File: config.mk
export PLATFORM = asap7
export DESIGN_NAME = register_read_unit
export DESIGN_NICKNAME = d
export VERILOG_FILES = /design/src/rtl/register_read_unit.sv
export SDC_FILE = /design/constraint.sdc
export NUM_CORES = 2
export LEC_CHECK = 0
export ABC_AREA = 1
export BUFFER_PORTS_ARGS = -buffer_cell BUFx2_ASAP7_75t_R
export CAP_MARGIN = 20
export CORE_MARGIN = 1.5
export CORE_UTILIZATION = 48
export CORNER = BC
export CTS_CLUSTER_SIZE = 8
export DETAILED_ROUTE_END_ITERATION = 8
export PLACE_DENSITY = 0.72
export SLEW_MARGIN = 20
export SYNTH_ARGS = -nofsm -noshare
export SYNTH_HDL_FRONTEND = slang
export SYNTH_SLANG_ARGS = --single-unit
export TNS_END_PERCENT = 10
File: constraint.sdc
# times in ps, capacitances in fF
create_clock -name CLK -period 2440 [get_ports CLK]
set_input_delay 488 -clock CLK [delete_from_list [all_inputs] [get_ports CLK]]
set_output_delay 488 -clock CLK [all_outputs]
set_load 1 [all_outputs]
File: src/rtl/register_read_unit.sv
`default_nettype none
// ============================================================================
//  Module   : register_read_unit
//  Purpose  : Register file, in-flight write scoreboard and read-operand stage
//             between decode and execute. Accepts write-back results, stalls
//             decode on RAW/WAW hazards and delivers registered operands to
//             execute over a valid/ready handshake.
//  Revision : 1.0 - initial release
// ----------------------------------------------------------------------------
//  Ports
//    CLK          in   1              clock, rising edge
//    RST          in   1              asynchronous active-high reset
//    READ_VALID   in   1              decode presents an instruction
//    READ_READY   out  1              instruction accepted this cycle (comb)
//    RS1_ADDRESS  in   REG_ADD_WIDTH  source 1 index
//    RS2_ADDRESS  in   REG_ADD_WIDTH  source 2 index
//    RD_ADDRESS   in   REG_ADD_WIDTH  destination index
//    RD_WRITE     in   1              instruction writes RD_ADDRESS
//    WB_VALID     in   1              write-back result present
//    WB_ADDRESS   in   REG_ADD_WIDTH  write-back destination
//    WB_DATA      in   DATA_WIDTH     write-back value
//    OUT_VALID    out  1              operands valid for execute
//    OUT_READY    in   1              execute accepts operands
//    RS1_DATA     out  DATA_WIDTH     registered operand 1
//    RS2_DATA     out  DATA_WIDTH     registered operand 2
// ============================================================================
module register_read_unit #(
  parameter int DATA_WIDTH    = 32,
  parameter int REG_ADD_WIDTH = 5,
  parameter int REG_COUNT     = 32
) (
  input  logic                     CLK,
  input  logic                     RST,
  input  logic                     READ_VALID,
  output logic                     READ_READY,
  input  logic [REG_ADD_WIDTH-1:0] RS1_ADDRESS,
  input  logic [REG_ADD_WIDTH-1:0] RS2_ADDRESS,
  input  logic [REG_ADD_WIDTH-1:0] RD_ADDRESS,
  input  logic                     RD_WRITE,
  input  logic                     WB_VALID,
  input  logic [REG_ADD_WIDTH-1:0] WB_ADDRESS,
  input  logic [DATA_WIDTH-1:0]    WB_DATA,
  output logic                     OUT_VALID,
  input  logic                     OUT_READY,
  output logic [DATA_WIDTH-1:0]    RS1_DATA,
  output logic [DATA_WIDTH-1:0]    RS2_DATA
);

  // Output slot state: EMPTY means no operands held for execute.
  typedef enum logic [0:0] {
    S_EMPTY = 1'b0,
    S_FULL  = 1'b1
  } state_t;

  state_t                  r_state;
  state_t                  w_state_next;

  logic [DATA_WIDTH-1:0]   r_regs [REG_COUNT];
  logic [REG_COUNT-1:0]    r_pending;
  logic [REG_COUNT-1:0]    w_pending_next;

  logic                    w_wb_write;
  logic                    w_rs1_clear;
  logic                    w_rs2_clear;
  logic                    w_rd_need;
  logic                    w_rd_clear;
  logic                    w_slot_free;
  logic                    w_issue;
  logic [DATA_WIDTH-1:0]   w_rs1_sel;
  logic [DATA_WIDTH-1:0]   w_rs2_sel;

  // Writes to x0 are dropped everywhere.
  assign w_wb_write = WB_VALID && (WB_ADDRESS != '0);

  // A register is clear when it is x0, has no writer in flight, or its
  // writer is completing this very cycle (stall releases without delay).
  assign w_rs1_clear = (RS1_ADDRESS == '0) || !r_pending[RS1_ADDRESS] ||
                       (WB_VALID && (WB_ADDRESS == RS1_ADDRESS));
  assign w_rs2_clear = (RS2_ADDRESS == '0) || !r_pending[RS2_ADDRESS] ||
                       (WB_VALID && (WB_ADDRESS == RS2_ADDRESS));

  // WAW: a second writer to the same register waits for the first.
  assign w_rd_need  = RD_WRITE && (RD_ADDRESS != '0);
  assign w_rd_clear = !r_pending[RD_ADDRESS] ||
                      (WB_VALID && (WB_ADDRESS == RD_ADDRESS));

  assign w_slot_free = !OUT_VALID || OUT_READY;

  // READ_READY intentionally ignores READ_VALID so decode can use it freely.
  assign READ_READY = w_rs1_clear && w_rs2_clear &&
                      (!w_rd_need || w_rd_clear) && w_slot_free;

  assign w_issue = READ_VALID && READ_READY;

  // Operand select with same-cycle write-back bypass.
  always_comb begin
    w_rs1_sel = '0;
    if (RS1_ADDRESS != '0) begin
      if (WB_VALID && (WB_ADDRESS == RS1_ADDRESS)) begin
        w_rs1_sel = WB_DATA;
      end else begin
        w_rs1_sel = r_regs[RS1_ADDRESS];
      end
    end
  end

  always_comb begin
    w_rs2_sel = '0;
    if (RS2_ADDRESS != '0) begin
      if (WB_VALID && (WB_ADDRESS == RS2_ADDRESS)) begin
        w_rs2_sel = WB_DATA;
      end else begin
        w_rs2_sel = r_regs[RS2_ADDRESS];
      end
    end
  end

  // Scoreboard update. Set is applied after clear so a new writer issued in
  // the same cycle its predecessor retires keeps the bit set.
  always_comb begin
    w_pending_next = r_pending;
    if (w_wb_write) begin
      w_pending_next[WB_ADDRESS] = 1'b0;
    end
    if (w_issue && w_rd_need) begin
      w_pending_next[RD_ADDRESS] = 1'b1;
    end
    w_pending_next[0] = 1'b0;
  end

  always_ff @(posedge CLK or posedge RST) begin
    if (RST) begin
      r_pending <= '0;
    end else begin
      r_pending <= w_pending_next;
    end
  end

  // Register array; entry 0 is never written and reads of x0 bypass it.
  always_ff @(posedge CLK or posedge RST) begin
    if (RST) begin
      for (int i = 0; i < REG_COUNT; i++) begin
        r_regs[i] <= '0;
      end
    end else if (w_wb_write) begin
      r_regs[WB_ADDRESS] <= WB_DATA;
    end
  end

  // Operand registers only load on issue, so they hold under backpressure.
  always_ff @(posedge CLK or posedge RST) begin
    if (RST) begin
      RS1_DATA <= '0;
      RS2_DATA <= '0;
    end else if (w_issue) begin
      RS1_DATA <= w_rs1_sel;
      RS2_DATA <= w_rs2_sel;
    end
  end

  // Output slot state machine.
  always_ff @(posedge CLK or posedge RST) begin
    if (RST) begin
      r_state <= S_EMPTY;
    end else begin
      r_state <= w_state_next;
    end
  end

  always_comb begin
    w_state_next = r_state;
    case (r_state)
      S_EMPTY: begin
        if (w_issue) begin
          w_state_next = S_FULL;
        end
      end
      S_FULL: begin
        if (OUT_READY && !w_issue) begin
          w_state_next = S_EMPTY;
        end
      end
      default: w_state_next = S_EMPTY;
    endcase
  end

  assign OUT_VALID = (r_state == S_FULL);

endmodule
`default_nettype wire
== Yosys cells after proc, flatten, opt, wreduce, memory -nomap -nowiden ==
Cells that the tools add are included.

* Register bits after elaboration: 1,120
* Bits of input ports: 58
* Output and inout port bits: 66

* Magnitude comparators: 10
* Equality and inequality tests: 3
* Muxes and demuxes: 28
* Bitwise logic cells: 7
* Reductions and logical operators: 33

{| class="wikitable"
|+ Operators with widths
! operator !! count
|-
| 1024-bit bitwise mux || 1
|-
| 32-bit 2-to-1 mux || 11
|-
| 32-bit binary-select mux with 5-bit select || 2
|-
| 32-bit demux with 5-bit select || 1
|-
| 32-bit bitwise AND || 1
|-
| 32-bit inverter || 1
|-
| 32-bit bitwise OR || 1
|-
| 5-bit by 6-bit < comparator with 1-bit output (second input constant) || 4
|-
| 5-bit nonzero test || 4
|-
| 6-bit >= comparator (second input constant) || 3
|-
| 5-bit inverter with 6-bit output || 3
|-
| 1-bit binary-select mux with 5-bit select || 3
|-
| 5-bit == test || 3
|-
| 1-bit logical AND || 14
|-
| 1-bit demux with 5-bit select || 2
|-
| 5-bit by 1-bit >= comparator with 1-bit output (second input constant) || 2
|-
| 5-bit zero test || 2
|-
| 1-bit logical OR || 7
|-
| 1-bit 2-to-1 mux || 7
|-
| 1-bit zero test || 6
|-
| 6-bit by 1-bit < comparator with 1-bit output (second input constant) || 1
|-
| 1-bit case mux with 2 select lines || 1
|-
| 1-bit inverter || 1
|}

== Longest topological paths before layout ==
* Depth in word-level cells: 13
* Depth in mapped cells: 15
* Gate-level depth less buffers: 12

== Worst setup path before layout ==
Ideal clock, no wire load.

* Kind: input port to output port
* From: input RS1_ADDRESS[0]
* To: output READ_READY
* Data arrival time: 659.2 ps
* Setup slack: 1,292.8 ps
* Stages on the path: 12
* Path through: BUFx6f NOR2x2 BUFx4f NAND2x1 OAI21x1 OAI21x1 AOI21x1 OAI21x1 NOR2x1 NOR3x2 BUFx6f BUFx6f

* Word-level cells in the longest chain between the ends: 8
* Elaborated cells between the ends (all ways): 11
* Classes of those cells: eq/ne: 1; mux: 2; reduce/logical: 8

{| class="wikitable"
|+ Ends and longest elaborated chain
! element !! line !! text
|-
| start, declared || 36 || <nowiki>input logic [REG_ADD_WIDTH-1:0] RS1_ADDRESS,</nowiki>
|-
| 1-bit binary-select mux with 5-bit select || 77 || <nowiki>assign w_rs1_clear = (RS1_ADDRESS == '0) || !r_pending[RS1_ADDRESS] ||</nowiki>
|-
| 1-bit 2-to-1 mux (not written as such) || 77 ||
|-
| 1-bit zero test || 77 ||
|-
| 1-bit logical OR || 77 ||
|-
| 1-bit logical OR * || 77 ||
|-
| 1-bit logical AND * (2 in series) || 90 || <nowiki>assign READ_READY = w_rs1_clear && w_rs2_clear &&</nowiki>
|-
| 1-bit logical AND * || 91 || <nowiki>(!w_rd_need || w_rd_clear) && w_slot_free;</nowiki>
|-
| end, declared || 35 || <nowiki>output logic READ_READY,</nowiki>
|}

Mark *: on every way between the ends. The rest lies on a longest branch, timed or not. The select of a mux whose other input is x is not followed.

== Worst setup path after layout ==
* From: input RS1_ADDRESS[1]
* To: output READ_READY

Same word-level chain as after synthesis.

==> impl_metrics.tcl <==
set metrics [dict create \
    power_frac_comb 0.241 \
    gr-total-overflow 0 \
    cts_max_level 4 \
    max_freq_mhz 734 \
    place_area_sq_um 1070 \
    crit_cells 13 \
    maxCapViolCount 0 \
    place_hpwl_um 18600 \
    synth.area.top_cells "DFFASRHQNx1 (39%), AO21x1 (15%), NOR2x1 (7.8%), OA21x2 (6.4%), NAND2x1 (6.3%)" \
    synth.avg_cell_area_sq_um 0.128 \
    coreArea_sq_um 2170 \
    synth-simple-area-share 0.183 \
    violations "slew limit" \
    start_util 0.483 \
    startpoint_type "input port" \
    finalMaxSlewViolations 84 \
    area_growth_syn_to_layout_pct 9.48 \
    clk_pin_slew_ps 8 \
    cp_num_buf_inv 6 \
    fin_crit_sh 0.558 \
    die-area_sq_um 2470 \
    gp_congestion 0.609 \
    totalWireLength_um 32600 \
    synth-xor-area-share 0.00233 \
    cts.sinks 1088 \
    worst_pin_slew_ps 358 \
    synth_adder_area_share 0 \
    async_flop_share 1.00 \
    rrSetupSlack_ps 2059 \
    yosysTopAreaCell "DFFASRHQNx1" \
    tns_ps 0 \
    cp_max_fo 67 \
    slew_headroom -0.119 \
    final-setup-viol-count 0 \
    yosys.cell_types.count 40 \
    fp.dieW_um 49.7 \
    synthTopCellsByCount "AO21x1 (1799), DFFASRHQNx1 (1088), NOR2x1 (928), INVx1 (777), NAND2x1 (749)" \
    whs_ps 38.8 \
    drtIter0Drc 2209 \
    syn_area_sq_um 1050 \
    synth_comb_area_leader "compound AO/OA/AOI/OAI gates" \
    vias 82900 \
    p_sw_mw 0.778 \
    synth_compound_area_frac 0.331 \
    cts_tree "done" \
    die_h_um 49.7 \
    grt_max_degree 202 \
    rr_worst_depth 12 \
    critical_path.top_delay_family "buffers and inverters" \
    cts_buffers 153 \
    synthFlopType "DFFASRHQNx1" \
    critPathCaptureType "output port" \
    grt_usage 0.153 \
    firstDrtPassIters 5 \
    final_layout_size_suffix_gt1_frac 0.138 \
    rr_startpoint "r_pending[18]" \
    yosysWarnings 1 \
    nets 8962 \
    grt_first_pass_wirelength_um 46100 \
    final_area_sq_um 1150 \
    power_density_nw_per_um2 2330 \
    irDropWorstVdd_mv 1.18 \
    status "complete, but fails checks" \
    hold_violations 0 \
    portBuffers 123 \
    critPathMaxStageDelay_ps 53 \
    critPathCapture "READ_READY" \
    syn_inst 8178 \
    synth_top_cell_area_share 0.394 \
    crit_required_ps 1952 \
    clockPowerShare 0.442 \
    worst_ep_arrival_time_ps 874 \
    worstSetupPathType "input port to output port" \
    p_sw_frac 0.292 \
    postCtsSetupBuffers 0 \
    cp-startpoint "RS1_ADDRESS[1]" \
    post-route-min-period_ps 1362 \
    fin_skew_ps 13.3 \
    r2r_end "r_pending[26]" \
    clockRootBuffer "BUFx16f" \
    antenna_cells 0 \
    grt_setup_unrepaired "false" \
    postCtsResizedCells 0 \
    p_total_mw 2.67 \
    cp_slowest_cell "BUFx3" \
    yosysMostFrequentCell "AO21x1" \
    ctsHoldBuffers 0 \
    drc 0 \
    wl_per_cell_um 3.49 \
    worstPathCellList "BUFx3 > INVx4 > BUFx3 > BUFx6f > BUFx16f > AO21x1 > AOI21x1 > NOR2x1 > OAI21x1 > OAI21x1 > NOR2x1 > NOR3x2 > BUFx2" \
    leakage_nw 562 \
    clock_path_buffers 3 \
    seqPwrFrac 0.317 \
    worst_skew_pair.late_latency_ps 96 \
    via_per_inst 8.87 \
    rows 172 \
    synth.yosys.seq_area_share 0.394 \
    hold_path_class "register to register" \
    ant_nets 0 \
    ys_ff_latch 1088 \
    first_global_vias 71100 \
    ios 124 \
    intPower_mw 1.89 \
]
[metrics by stage]
stage                      util  setup WS [ps]  instances
after floorplan               -            896       9265
after global placement    0.494           1035       9167
after detailed placement  0.494           1034       9169
after CTS                 0.527           1023       9334
after global routing      0.529           1095       9345
final                     0.529           1078       9345
[worst register-to-register path: stages, from the launching register on]
cell and delay (ps):
DFFASRHQNx1 54, INVx1 18, NAND2x1 15, AOI21x1 11
OAI21x1 14, AOI21x1 11, OAI21x1 17, AOI21x1 17
NOR3x2 27, BUFx6f 53, NAND3x1 30, BUFx3 28
OAI21x1 67
[cells by family (layout without fill, tap and decap cells)]
logic type / Yosys count / count (layout)
flip-flops: 1088 / 1088
AND/OR/NAND/NOR: 2070 / 2070
buffers and inverters: 1549 / 1198
AO/OA/AOI/OAI: 3455 / 3455
XOR/XNOR: 15 / 15
other: 1 / 1088
[power groups by stage]
stage	registers (mW)	logic, mW	clock network (mW)
final	0.846	0.644	1.18
after detailed placement	0.852	0.630	0
after global routing	0.852	0.666	1.21
after CTS	0.844	0.633	1.18
after global placement	0.851	0.624	0
after floorplan	0.866	0.545	0
[registers in the layout, summed over array words and instances, names as in the netlist]
| name | cells |
|---|---|
| OUT_VALID | 1 |
| r_regs | 992 |
| RS2_DATA | 32 |
| r_pending | 31 |
| RS1_DATA | 32 |
[cell type report]
| class | count | area (sq um) |
|---|---|---|
| Fill cell | 10700 | 1020 |
| Multi-Input combinational cell | 5540 | 543 |
| Sequential cell | 1088 | 412 |
| Clock buffer | 157 | 68.6 |
| Tie cell | 1088 | 47.6 |
| Inverter | 786 | 35.0 |
| Timing Repair Buffer | 247 | 24.6 |
| Tap cell | 431 | 12.6 |
| Clock inverter | 8 | 2.10 |
[per-layer routing]
layer  share of wire  up-vias  routed length, um  track usage
M7                 0        -                  0            0
M4              0.21      744               6850       0.0762
M3              0.47     8872              15200        0.299
M1                 -    27300                  -            -
M6           0.00055        0                 18            0
M5             0.023       19                763       0.0243
M2              0.30    45900               9690        0.353
[how the worst min path moves through the flow]
stage               depth (start not counted)  slack [ps]      endpoint         start
global route                                1          39   RS1_DATA[5]   RS1_DATA[5]
finish                                      1          39  RS1_DATA[26]  RS1_DATA[26]
global placement                            1          38  RS2_DATA[18]  RS2_DATA[18]
detailed placement                          1          38  RS1_DATA[26]  RS1_DATA[26]
CTS                                         1          39  RS1_DATA[26]  RS1_DATA[26]
floorplan                                   1          37  RS2_DATA[10]  RS2_DATA[10]
[cells in the final DEF, fill, tap and decap left out, types with 60 or more instances in the layout]
cell / instances
OA21x2: 655
TIEHIx1: 1088
INVx1: 773
AO221x1: 60
NAND2x1: 717
NOR2x1: 926
AND3x1: 138
AOI21x1: 433
BUFx24: 157
OAI21x1: 425
NAND2x2: 91
BUFx3: 86
BUFx2: 117
AO21x1: 1799
DFFASRHQNx1: 1088
NAND3x1: 80
Power figures use the tool's default switching activity.
